This design was run with modified .lib files in place of the original ASAP7 PDK's. Gate delays, capacitances and power were changed (see the excerpt below), so these are not the results of the original ASAP7. The PDK's .lef, .gds and wire RC files are unchanged.

File: src/rtl/pc_npc_bp.sv
// pc_npc_bp: fetch PC register with a direct-mapped BTB and 2-bit direction counters.
// It predicts the next PC at fetch and is redirected and trained by resolved EX outcomes.
module pc_npc_bp #(
    parameter int               XLEN        = 32,
    parameter logic [XLEN-1:0]  RESET_PC    = '0,
    parameter int               BTB_ENTRIES = 16
) (
    input  logic            clk,
    input  logic            rst,
    input  logic            stall,
    output logic [XLEN-1:0] PC,
    output logic            pred_taken,
    output logic [XLEN-1:0] pred_target,
    input  logic            ex_valid,
    input  logic [XLEN-1:0] ex_pc,
    input  logic            ex_is_ctrl,
    input  logic            ex_taken,
    input  logic [XLEN-1:0] ex_target,
    input  logic            ex_pred_taken,
    input  logic [XLEN-1:0] ex_pred_target,
    output logic            mispredict
);
    localparam int IDX_W = $clog2(BTB_ENTRIES);
    localparam int TAG_W = XLEN - IDX_W - 2;

    logic [XLEN-1:0]  r_pc;
    logic             r_valid [BTB_ENTRIES];
    logic [1:0]       r_ctr   [BTB_ENTRIES];
    logic [TAG_W-1:0] r_tag   [BTB_ENTRIES];
    logic [XLEN-1:0]  r_tgt   [BTB_ENTRIES];

    logic [IDX_W-1:0] w_idx, w_ex_idx;
    logic             w_hit, w_ex_hit, w_train, w_unused;
    logic [XLEN-1:0]  w_corr, w_npc;

    assign w_unused = ex_pred_taken;
    assign PC       = r_pc;

    assign w_idx       = r_pc[IDX_W+1:2];
    assign w_hit       = r_valid[w_idx] && r_tag[w_idx] == r_pc[XLEN-1:IDX_W+2];
    assign pred_taken  = w_hit && r_ctr[w_idx][1];
    assign pred_target = pred_taken ? r_tgt[w_idx] : r_pc + XLEN'(4);

    assign w_ex_idx   = ex_pc[IDX_W+1:2];
    assign w_ex_hit   = r_valid[w_ex_idx] && r_tag[w_ex_idx] == ex_pc[XLEN-1:IDX_W+2];
    assign w_train    = ex_valid && ex_is_ctrl;
    assign w_corr     = ex_taken ? ex_target : ex_pc + XLEN'(4);
    // Comparing against the carried target catches both direction and target errors.
    assign mispredict = w_train && w_corr != ex_pred_target;
    assign w_npc      = mispredict ? w_corr : stall ? r_pc : pred_target;

    always_ff @(posedge clk or posedge rst) begin
        if (rst) begin
            r_pc <= RESET_PC;
            for (int i = 0; i < BTB_ENTRIES; i++) begin
                r_valid[i] <= 1'b0;
                r_ctr[i]   <= 2'b01;
            end
        end else begin
            r_pc <= w_npc;
            if (w_train && w_ex_hit)
                r_ctr[w_ex_idx] <= ex_taken ? (r_ctr[w_ex_idx] == 2'b11 ? 2'b11 : r_ctr[w_ex_idx] + 2'd1)
                                            : (r_ctr[w_ex_idx] == 2'b00 ? 2'b00 : r_ctr[w_ex_idx] - 2'd1);
            else if (w_train && ex_taken) begin
                r_valid[w_ex_idx] <= 1'b1;
                r_ctr[w_ex_idx]   <= 2'b10;
            end
        end
    end

    // Tag and target need no reset; a taken outcome always refreshes both (tag is unchanged on a hit).
    always_ff @(posedge clk) begin
        if (w_train && ex_taken) begin
            r_tag[w_ex_idx] <= ex_pc[XLEN-1:IDX_W+2];
            r_tgt[w_ex_idx] <= ex_target;
        end
    end
endmodule

File: config.mk
export PLATFORM = asap7
export DESIGN_NAME = pc_npc_bp
export DESIGN_NICKNAME = d
export VERILOG_FILES = /design/src/rtl/pc_npc_bp.sv
export SDC_FILE = /design/constraint.sdc
export NUM_CORES = 2
export LEC_CHECK = 0
export BC_NLDM_LIB_FILES = /design/modified/asap7sc7p5t_AO_RVT_FF_nldm_211120.lib /design/modified/asap7sc7p5t_INVBUF_RVT_FF_nldm_220122.lib /design/modified/asap7sc7p5t_OA_RVT_FF_nldm_211120.lib /design/modified/asap7sc7p5t_SIMPLE_RVT_FF_nldm_211120.lib /design/modified/asap7sc7p5t_SEQ_RVT_FF_nldm_220123.lib
export BUFFER_PORTS_ARGS = -buffer_cell BUFx2_ASAP7_75t_R
export CAP_MARGIN = 20
export CORE_MARGIN = 1
export CORE_UTILIZATION = 63
export CORNER = BC
export DETAILED_ROUTE_END_ITERATION = 8
export PLACE_DENSITY_LB_ADDON = 0.08
export SKIP_CTS_REPAIR_TIMING = 1
export SYNTH_ARGS = -nofsm -noshare
export SYNTH_HDL_FRONTEND = slang
export SYNTH_SLANG_ARGS = --single-unit
File: constraint.sdc
# times in ps, capacitances in fF
create_clock -name clk -period 745 [get_ports clk]
set_input_delay 37.25 -clock clk [delete_from_list [all_inputs] [get_ports clk]]
set_output_delay 37.25 -clock clk [all_outputs]
set_load 5 [all_outputs]
File: asap7_excerpts/config.mk
# Excerpt of asap7/config.mk
# The design's config.mk overrides what is set with ?=.
export DONT_USE_CELLS          = *x1p*_ASAP7* *xp*_ASAP7*
export DONT_USE_CELLS          += SDF* ICG*
export MIN_ROUTING_LAYER       ?= M2
export MIN_CLK_ROUTING_LAYER   ?= M4
export MAX_ROUTING_LAYER       ?= M7
File: asap7_excerpts/tech.lef
# Excerpt of asap7/lef/asap7_tech_1x_201209.lef
LAYER M2
  TYPE ROUTING ;
  DIRECTION HORIZONTAL ;
  WIDTH 0.018 ;
  PITCH 0.045 0.036 ;
END M2
LAYER M3
  TYPE ROUTING ;
  DIRECTION VERTICAL ;
  PITCH 0.036 ;
  WIDTH 0.018 ;
END M3
LAYER M4
  TYPE ROUTING ;
  DIRECTION HORIZONTAL ;
  PITCH 0.048 ;
  WIDTH 0.024 ;
END M4
LAYER M5
  TYPE ROUTING ;
  DIRECTION VERTICAL ;
  PITCH 0.048 ;
  WIDTH 0.024 ;
END M5
LAYER M6
  TYPE ROUTING ;
  DIRECTION HORIZONTAL ;
  PITCH 0.064 ;
  WIDTH 0.032 ;
END M6
LAYER M7
  TYPE ROUTING ;
  DIRECTION VERTICAL ;
  PITCH 0.064 ;
  WIDTH 0.032 ;
  TYPE ROUTING ;
  DIRECTION VERTICAL ;
END M7
# Excerpt of asap7/lef/asap7sc7p5t_28_R_1x_220121a.lef
SITE asap7sc7p5t
  CLASS CORE ;
  SIZE 0.054 BY 0.270 ;
END asap7sc7p5t
File: asap7_excerpts/setRC.tcl
# Excerpt of asap7/setRC.tcl
# Resistance in kohm and capacitance in fF, per um of wire. Final timing uses extracted values instead.
set_layer_rc -layer M2 -resistance 4.62311E-02 -capacitance 1.84542E-01
set_layer_rc -layer M3 -resistance 3.63251E-02 -capacitance 1.53955E-01
set_layer_rc -layer M4 -resistance 2.03083E-02 -capacitance 1.89434E-01
set_layer_rc -layer M5 -resistance 1.93005E-02 -capacitance 1.71593E-01
set_layer_rc -layer M6 -resistance 1.18619E-02 -capacitance 1.76146E-01
set_layer_rc -layer M7 -resistance 1.25311E-02 -capacitance 1.47030E-01
set_wire_rc -signal -resistance 3.23151E-02 -capacitance 1.73323E-01
set_wire_rc -clock -resistance 5.13971E-02 -capacitance 1.44549E-01
File: asap7_excerpts/modified/cells.lib
/* modified .lib: these are not the original PDK's values */
/* An excerpt, not the whole library; the values are the modified ones that the flow read. Cells:
   for some kinds of gate, the type with the most instances after synthesis. It also covers part of
   the worst setup path after synthesis. Delay tables are given for some arcs of that path, cut to
   the rows and columns near its slews and loads. The other tables are samples, cut to their first
   index points. All files have the units and conditions of the first. Other cells, attributes and
   tables are omitted. */
/* /design/modified/asap7sc7p5t_AO_RVT_FF_nldm_211120.lib (modified) */
library (asap7sc7p5t_AO_RVT_FF_nldm_211120) {
  delay_model : table_lookup;
  capacitive_load_unit (1,ff);
  leakage_power_unit : "1pW";
  time_unit : "1ps";
  voltage_unit : "1V";
  nom_voltage : 0.77;
  lu_table_template (delay_template_7x7_x1) {
    variable_1 : input_net_transition;
    variable_2 : total_output_net_capacitance;
  }
  power_lut_template (power_template_7x7_x1) {
    variable_1 : input_transition_time;
    variable_2 : total_output_net_capacitance;
  }
  cell (AO21x1_ASAP7_75t_R) {
    area : 0.08748;
    leakage_power () {
      value : 143.526;
    }
    pin (Y) {
      direction : output;
      function : "(A1 * A2) + (B)";
      timing () {
        related_pin : "A1";
        timing_sense : positive_unate;
        timing_type : combinational;
        cell_rise (delay_template_7x7_x1) {
          index_1 ("5, 10");
          index_2 ("2.88, 5.76");
          values ( \
            "21.2515, 30.0284", \
            "22.2485, 30.9993" \
          );
        }
      }
      internal_power () {
        related_pin : "B";
        when : "(!A1 * !A2)";
        rise_power (power_template_7x7_x1) {
          index_1 ("5, 10");
          index_2 ("0.72, 1.44, 2.88");
          values ( \
            "0.123317, 0.129119, 0.13415", \
            "0.117396, 0.12217, 0.127377" \
          );
        }
      }
    }
    pin (A1) {
      direction : input;
      capacitance : 0.576607;
    }
    pin (A2) {
      direction : input;
      capacitance : 0.589781;
    }
    pin (B) {
      direction : input;
      capacitance : 0.590051;
    }
  }
}
/* /design/modified/asap7sc7p5t_INVBUF_RVT_FF_nldm_220122.lib (modified) */
library (asap7sc7p5t_INVBUF_RVT_FF_nldm_211120) {
  lu_table_template (delay_template_7x7_x1) {
    variable_1 : input_net_transition;
    variable_2 : total_output_net_capacitance;
  }
  cell (BUFx2_ASAP7_75t_R) {
    area : 0.0729;
    leakage_power () {
      value : 109.593;
    }
    pin (Y) {
      direction : output;
      function : "A";
    }
    pin (A) {
      direction : input;
      capacitance : 0.571272;
    }
  }
  cell (BUFx6f_ASAP7_75t_R) {
    area : 0.1458;
    pin (Y) {
      direction : output;
      function : "A";
      timing () {
        related_pin : "A";
        timing_sense : positive_unate;
        timing_type : combinational;
        cell_fall (delay_template_7x7_x1) {
          index_1 ("20, 40");
          index_2 ("5.76, 11.52");
          values ( \
            "18.9889, 21.8348", \
            "23.7195, 26.6973" \
          );
        }
      }
    }
    pin (A) {
      direction : input;
      capacitance : 1.31983;
    }
  }
  cell (INVx1_ASAP7_75t_R) {
    area : 0.04374;
    leakage_power () {
      value : 65.2324;
    }
    pin (Y) {
      direction : output;
      function : "!A";
      timing () {
        related_pin : "A";
        timing_sense : negative_unate;
        timing_type : combinational;
        cell_rise (delay_template_7x7_x1) {
          index_1 ("5, 10");
          index_2 ("0.72, 1.44, 2.88");
          values ( \
            "7.41321, 10.232, 15.7516", \
            "9.52282, 12.6323, 18.127" \
          );
        }
      }
    }
    pin (A) {
      direction : input;
      capacitance : 0.69739;
    }
  }
}
/* /design/modified/asap7sc7p5t_OA_RVT_FF_nldm_211120.lib (modified) */
library (asap7sc7p5t_OA_RVT_FF_nldm_211120) {
  lu_table_template (delay_template_7x7_x1) {
    variable_1 : input_net_transition;
    variable_2 : total_output_net_capacitance;
  }
  cell (OA211x2_ASAP7_75t_R) {
    area : 0.11664;
    leakage_power () {
      value : 219.74;
    }
    pin (Y) {
      direction : output;
      function : "(A1 * B * C) + (A2 * B * C)";
      timing () {
        related_pin : "A1";
        timing_sense : positive_unate;
        timing_type : combinational;
        cell_rise (delay_template_7x7_x1) {
          index_1 ("40, 80");
          index_2 ("1.44, 2.88");
          values ( \
            "42.8421, 47.2733", \
            "51.9655, 56.4077" \
          );
        }
      }
    }
    pin (A1) {
      direction : input;
      capacitance : 0.627753;
    }
    pin (A2) {
      direction : input;
      capacitance : 0.661686;
    }
    pin (B) {
      direction : input;
      capacitance : 0.50694;
    }
    pin (C) {
      direction : input;
      capacitance : 0.518823;
    }
  }
}
/* /design/modified/asap7sc7p5t_SIMPLE_RVT_FF_nldm_211120.lib (modified) */
library (asap7sc7p5t_SIMPLE_RVT_FF_nldm_250407) {
  lu_table_template (delay_template_7x7) {
    variable_1 : input_net_transition;
    variable_2 : total_output_net_capacitance;
  }
  power_lut_template (power_template_7x7) {
    variable_1 : input_transition_time;
    variable_2 : total_output_net_capacitance;
  }
  cell (AND2x2_ASAP7_75t_R) {
    area : 0.08748;
    cell_leakage_power : 185.521;
    leakage_power () {
      value : 185.521;
    }
    pin (Y) {
      direction : output;
      function : "(A * B)";
      timing () {
        related_pin : "A";
        timing_sense : positive_unate;
        timing_type : combinational;
        cell_rise (delay_template_7x7) {
          index_1 ("5, 10");
          index_2 ("1.44, 2.88, 5.76");
          values ( \
            "19.0577, 22.321, 27.9501", \
            "20.3298, 23.5899, 29.2117" \
          );
        }
      }
    }
    pin (A) {
      direction : input;
      capacitance : 0.588148;
    }
    pin (B) {
      direction : input;
      capacitance : 0.600091;
    }
  }
  cell (MAJx2_ASAP7_75t_R) {
    area : 0.13122;
    cell_leakage_power : 242.261;
    leakage_power () {
      value : 242.261;
    }
    pin (Y) {
      direction : output;
      function : "(A * B) + (A * C) + (B * C)";
      timing () {
        related_pin : "A";
        timing_sense : positive_unate;
        timing_type : combinational;
        cell_rise (delay_template_7x7) {
          index_1 ("5, 10, 20");
          index_2 ("1.44, 2.88");
          values ( \
            "29.8075, 34.4191", \
            "32.3981, 37.0026", \
            "37.5228, 42.1136" \
          );
        }
      }
    }
    pin (A) {
      direction : input;
      capacitance : 0.59408;
    }
    pin (B) {
      direction : input;
      capacitance : 1.12563;
    }
    pin (C) {
      direction : input;
      capacitance : 0.969354;
    }
  }
  cell (NAND2x1_ASAP7_75t_R) {
    area : 0.08748;
    cell_leakage_power : 113.185;
    leakage_power () {
      value : 113.185;
    }
    pin (Y) {
      direction : output;
      function : "(!A) + (!B)";
      timing () {
        related_pin : "A";
        timing_sense : negative_unate;
        timing_type : combinational;
        cell_rise (delay_template_7x7) {
          index_1 ("5, 10");
          index_2 ("0.72, 1.44");
          values ( \
            "10.9345, 13.7577", \
            "13.2455, 16.0856" \
          );
        }
      }
    }
    pin (A) {
      direction : input;
      capacitance : 0.949502;
    }
    pin (B) {
      direction : input;
      capacitance : 0.950884;
    }
  }
  cell (NOR2x1_ASAP7_75t_R) {
    area : 0.08748;
    cell_leakage_power : 57.7999;
    leakage_power () {
      value : 57.7999;
    }
    pin (Y) {
      direction : output;
      function : "(!A * !B)";
      timing () {
        related_pin : "A";
        timing_sense : negative_unate;
        timing_type : combinational;
        cell_rise (delay_template_7x7) {
          index_1 ("5, 10");
          index_2 ("0.72, 1.44, 2.88");
          values ( \
            "8.78647, 11.2328, 16.0174", \
            "10.3647, 12.8891, 17.6977" \
          );
        }
      }
      internal_power () {
        related_pin : "B";
        rise_power (power_template_7x7) {
          index_1 ("5, 10");
          index_2 ("0.72, 1.44, 2.88");
          values ( \
            "0.413772, 0.423334, 0.431025", \
            "0.40314, 0.41107, 0.421521" \
          );
        }
      }
    }
    pin (A) {
      direction : input;
      capacitance : 1.1766;
    }
    pin (B) {
      direction : input;
      capacitance : 1.19253;
    }
  }
  cell (OR3x1_ASAP7_75t_R) {
    area : 0.08748;
    cell_leakage_power : 85.1838;
    leakage_power () {
      value : 85.1838;
    }
    pin (Y) {
      direction : output;
      function : "(A) + (B) + (C)";
      timing () {
        related_pin : "C";
        timing_sense : positive_unate;
        timing_type : combinational;
        cell_fall (delay_template_7x7) {
          index_1 ("10, 20, 40, 80");
          index_2 ("1.44, 2.88");
          values ( \
            "28.9982, 34.321", \
            "31.1119, 36.4371", \
            "34.4061, 39.8851", \
            "39.5191, 45.1595" \
          );
        }
      }
    }
    pin (A) {
      direction : input;
      capacitance : 0.666769;
    }
    pin (B) {
      direction : input;
      capacitance : 0.625451;
    }
    pin (C) {
      direction : input;
      capacitance : 0.659193;
    }
  }
  cell (TIEHIx1_ASAP7_75t_R) {
    area : 0.04374;
    cell_leakage_power : 1.00322;
    leakage_power () {
      value : 1.00322;
    }
    pin (H) {
      direction : output;
      function : "1";
    }
  }
  cell (XNOR2x2_ASAP7_75t_R) {
    area : 0.16038;
    cell_leakage_power : 325.71;
    leakage_power () {
      value : 325.71;
    }
    pin (Y) {
      direction : output;
      function : "(A * B) + (!A * !B)";
      timing () {
        related_pin : "B";
        timing_sense : non_unate;
        timing_type : combinational;
        cell_rise (delay_template_7x7) {
          index_1 ("5, 10, 20");
          index_2 ("1.44, 2.88, 5.76");
          values ( \
            "26.1617, 29.094, 34.334", \
            "28.0549, 30.9782, 36.2245", \
            "31.4532, 34.3746, 39.6249" \
          );
        }
      }
    }
    pin (A) {
      direction : input;
      capacitance : 1.28787;
    }
    pin (B) {
      direction : input;
      capacitance : 1.20706;
    }
  }
}
/* /design/modified/asap7sc7p5t_SEQ_RVT_FF_nldm_220123.lib (modified) */
library (asap7sc7p5t_SEQ_RVT_FF_nldm_220123) {
  lu_table_template (delay_template_7x7) {
    variable_1 : input_net_transition;
    variable_2 : total_output_net_capacitance;
  }
  power_lut_template (passive_power_template_7x1) {
    variable_1 : input_transition_time;
  }
  cell (DFFASRHQNx1_ASAP7_75t_R) {
    area : 0.37908;
    pin (QN) {
      direction : output;
      function : "IQN";
      timing () {
        related_pin : "CLK";
        timing_sense : non_unate;
        timing_type : rising_edge;
        cell_fall (delay_template_7x7) {
          index_1 ("5, 10");
          index_2 ("0.72, 1.44");
          values ( \
            "69.0273, 76.4329", \
            "71.9232, 79.3382" \
          );
        }
      }
    }
    pin (CLK) {
      direction : input;
      capacitance : 0.508184;
    }
    pin (D) {
      direction : input;
      capacitance : 0.629663;
    }
    pin (RESETN) {
      direction : input;
      capacitance : 0.810938;
    }
    pin (SETN) {
      direction : input;
      capacitance : 1.1761;
    }
    ff (IQN,IQNN) {
      clear : "!SETN";
      clocked_on : "CLK";
      next_state : "!D";
      preset : "!RESETN";
    }
  }
  cell (DFFHQNx1_ASAP7_75t_R) {
    area : 0.2916;
    leakage_power () {
      value : 251.666;
    }
    pin (QN) {
      direction : output;
      function : "IQN";
    }
    pin (CLK) {
      direction : input;
      capacitance : 0.52723;
      internal_power () {
        when : "(!D * !QN)";
        fall_power (passive_power_template_7x1) {
          index_1 ("5, 10");
          values ( \
            "0.70074, 0.695084" \
          );
        }
      }
    }
    pin (D) {
      direction : input;
      capacitance : 0.627563;
    }
    ff (IQN,IQNN) {
      clocked_on : "CLK";
      next_state : "!D";
    }
  }
}
Results with the modified .lib:
==> The excerpt's cells in the synthesized netlist <==
{ "synth_cell_usage": {"columns": ["lib_cell", "n", "total_area_um2"], "rows": [
  ["AO21x1", 1256, 109.875],
  ["DFFHQNx1", 928, 270.605],
  ["NOR2x1", 881, 77.070],
  ["BUFx2", 661, 48.187],
  ["NAND2x1", 597, 52.226],
  ["OA211x2", 567, 66.135],
  ["INVx1", 550, 24.057],
  ["AND2x2", 381, 33.330],
  ["OR3x1", 303, 26.506],
  ["XNOR2x2", 95, 15.236],
  ["DFFASRHQNx1", 80, 30.326],
  ["BUFx6f", 2, 0.292],
  ["MAJx2", 2, 0.262],
  ["TIEHIx1", 1, 0.044],
  ["types not in the excerpt (30)", 686, 79.184],
  ["all cells", 6990, 833.334]
]} }

==> Worst setup path after synthesis, arc by arc <==
OpenSTA, ideal clock, no wires.
{ "synth_path_start": {"path_type": "reg2reg", "launch_clock_arrival_ps": 0.0} }
{ "synth_path_arcs": {"columns": ["lib_cell", "pins", "edges", "input_slew_ps", "fanout", "load_fF", "cell_delay_ps"], "rows": [
  ["DFFASRHQNx1", "CLK -> QN", "rise -> fall", 0.0, 1, 1.32, 72.3],
  ["BUFx6f", "A -> Y", "fall -> fall", 34.5, 8, 5.77, 22.4],
  ["OR5x1", "D -> Y", "fall -> fall", 9.8, 4, 3.65, 53.1],
  ["OR4x2", "D -> Y", "fall -> fall", 33.2, 5, 4.21, 51.7],
  ["OR3x1", "B -> Y", "fall -> fall", 25.5, 3, 2.32, 35.8],
  ["OR4x2", "D -> Y", "fall -> fall", 22.0, 5, 4.50, 50.4],
  ["OR5x1", "E -> Y", "fall -> fall", 26.0, 4, 3.43, 55.6],
  ["OR3x2", "C -> Y", "fall -> fall", 32.4, 5, 4.50, 43.1],
  ["OR5x1", "E -> Y", "fall -> fall", 22.7, 4, 3.58, 55.6],
  ["OR3x1", "C -> Y", "fall -> fall", 33.6, 2, 1.60, 34.0],
  ["XNOR2x2", "B -> Y", "fall -> rise", 16.6, 1, 0.58, 28.6],
  ["AO21x1", "A1 -> Y", "rise -> rise", 9.5, 2, 5.62, 30.5],
  ["OA211x2", "A1 -> Y", "rise -> rise", 41.3, 1, 0.63, 40.7]
]} }
{ "synth_capture": {"arrival_ps": 573.7, "required_ps": 716.2, "setup_slack_ps": 142.5} }

Results with the modified .lib:
==> results_dict.tcl <==
set metrics [dict create \
    max-cap-violations 0 \
    wire_per_inst_um 3.14 \
    endpoint_kind "output pin" \
    antenna_cells 0 \
    pre_cts_ws_ps 39.5 \
    hpwl_um 14400 \
    nets 7070 \
    die_x_um 38.4 \
    port_buffers 167 \
    drt_pre_antenna_iters 5 \
    endpoint "pred_target[4]" \
    tightest_slew_ps 324 \
    cts.clk_slew.worst_paths_ps 19 \
    ys_top_cells_by_area "DFFHQNx1 (32%), AO21x1 (13%), NOR2x1 (9.2%), OA211x2 (7.9%), NAND2x1 (6.3%)" \
    slew_violations 16 \
    io_pins 169 \
    ant_nets 0 \
    slew_headroom -0.0124 \
    holdPathStages 5 \
    clk_path_buf_depth 3 \
    cts_tree "built" \
    clock_latency_ps 93 \
    synth-warning-count 1 \
    r2r_start "PC[3]" \
    rr_endpoint "PC[31]" \
    regToRegSetupSlack_ps 97 \
    root_buffer "BUFx8" \
    leakage_nw 892 \
    netlist.area_leader.share 0.325 \
    grt_max_degree 126 \
    yosysMostFrequentCell "AO21x1" \
    design_area_um2 864 \
    status "finished with violations" \
    dpl-instance-area_um2 826 \
    fin_skew_ps 11.2 \
    violations "max-slew violations, negative setup slack" \
    cp_max_fo 28 \
    synth-async-reset-ratio 0.0794 \
    synth_area_leader_cell "DFFHQNx1" \
    routed_wl_um 23100 \
    m2_length_um 7740 \
    grt_pass1_vias 52500 \
    die_area_um2 1470 \
    drcViolationCount 0 \
    syn_area_per_cell_um2 0.119 \
    p_total_mw 6.46 \
    drive_gt1_frac 0.265 \
    core_area_um2 1310 \
    hold_viol_final 0 \
    grt_remaining_overflow 0 \
    cp.arrival_ps 709 \
    vias_per_cell 8.69 \
    powerDensity_nw_per_um2 7470 \
    min_period_ps 747 \
    final.setup.worst_slack_ps -1.62 \
    crit_path_start_kind "flip-flop" \
    place_congestion 0.612 \
    synth.cell_area_um2 833 \
    synth_cell_types 44 \
    fp.dieH_um 38.4 \
    htreeDepth 2 \
    numCtsBuffers 54 \
    synth-seq-cells 1008 \
    required_ps 708 \
    grt.total_usage 0.177 \
    critPathKind "reg -> out" \
    m3_wirelength_um 11500 \
    synth_cells 6990 \
    vias 63800 \
    worstSetupStartpoint "PC[3]" \
    period_share 1.00 \
    grt_pass1_wl_um 32200 \
    hold_slack_ps 0.603 \
    rows 134 \
    wl_m4_um 3320 \
    synth_top_flop_cell "DFFHQNx1" \
    drt_iter0_markers 1601 \
    area_delta_synth_final_pct 3.69 \
    fmax_mhz 1340 \
    ir_drop_mv 2.83 \
    hold_path.class "in -> reg" \
    yosysSeqAreaShare 0.361 \
    cts.sinks 1008 \
    setup_viol 1 \
    r2r_cells 12 \
    ys_top_cells_by_count "AO21x1 (1256), DFFHQNx1 (928), NOR2x1 (881)" \
    fin_util 0.657 \
    start_util 0.634 \
]
==> per-layer routing <==
| metal | vias up | track usage | share of wire |
|---|---|---|---|
| M7 | - | 0 | 0 |
| M6 | 0 | 0 | 0.00030 |
| M5 | 6 | 0.0288 | 0.024 |
| M3 | 5137 | 0.373 | 0.50 |
| M1 | 23300 | - | - |
| M4 | 395 | 0.0392 | 0.14 |
| M2 | 35000 | 0.418 | 0.34 |
==> worst max-delay path, cell delays in order (launching register included) <==
cell	delay (ps)
DFFASRHQNx1	90
BUFx6f	26
AND2x4	50
BUFx3	34
OA211x2	50
AO21x1	19
AO221x1	28
NOR2x1	20
OA21x2	43
NOR3x1	19
AND5x2	33
BUFx4f	26
OA211x2	67
AO21x1	27
INVx1	13
BUFx2	22
==> cell type report <==
cell class / instances / area [um^2]
well taps: 336 / 9.80
tie cells: 80 / 3.50
repair inverters: 1 / 0.0875
inverters: 550 / 24.4
clock inverters: 19 / 2.57
clock buffers: 78 / 19.2
repair buffers: 506 / 42.2
fillers: 7183 / 451
multi-input cells: 4766 / 461
flip-flops and latches: 1008 / 301
==> flip-flops by register name (all words and copies together) (netlist names) <==
register,cells
PC,32
r_ctr,32
r_tag,416
r_tgt,512
r_valid,16
==> worst min-delay path by stage <==
stage               endpoint           from  slack, ps
3_3_place_gp           PC[1]            rst         38
2_1_floorplan  r_tgt[10][31]  ex_target[31]         35
6_report        r_tag[8][25]      ex_pc[31]        0.6
3_5_place_dp           PC[1]            rst         37
5_1_grt         r_tgt[9][11]  ex_target[11]        0.2
4_1_cts                PC[1]            rst        -66
==> power breakdown <==
group          internal [mW]  switching [mW]  leakage, nW
Clock                  0.462           0.770         26.4
Sequential              2.54           0.356          240
Combinational           1.15            1.18          626
Total                   4.15            2.31          892
==> placed cells by master (no fill, tap or decap), types with 30 or more instances in the layout <==
cell	n
NAND3x1	30
OR3x1	302
AND4x1	50
AO21x1	1256
TIEHIx1	80
OA211x2	567
AOI21x1	58
DFFASRHQNx1	80
XNOR2x2	95
NAND2x1	596
DFFHQNx1	928
INVx1	539
AND3x1	122
OR2x2	39
BUFx6f	39
BUFx2	368
NOR2x1	878
AND2x2	374
BUFx16f	50
OAI21x1	68
BUFx3	101
OA21x2	99
==> stage by stage <==
| step | cells | setup TNS [ps] |
|---|---|---|
| global placement | 7047 | 0 |
| detailed placement | 7047 | 0 |
| floorplan | 7069 | 0 |
| global route | 7344 | -7.06 |
| finish | 7344 | -1.62 |
| CTS | 7144 | -681 |
==> kinds of logic (layout without fill, tap and decap cells) <==
kind of cell,after synthesis,after routing,synth area share
adder cells (fa/ha/maj),2,2,0.000315
AND/OR/NAND/NOR,2476,2476,0.265
XOR/XNOR,121,121,0.0233
other,1,80,0.0000525
buffers and inverters,1215,1154,0.0873
flip-flops,1008,1008,0.361
AO/OA/AOI/OAI,2167,2167,0.263
(Power assumes the default switching activity.)
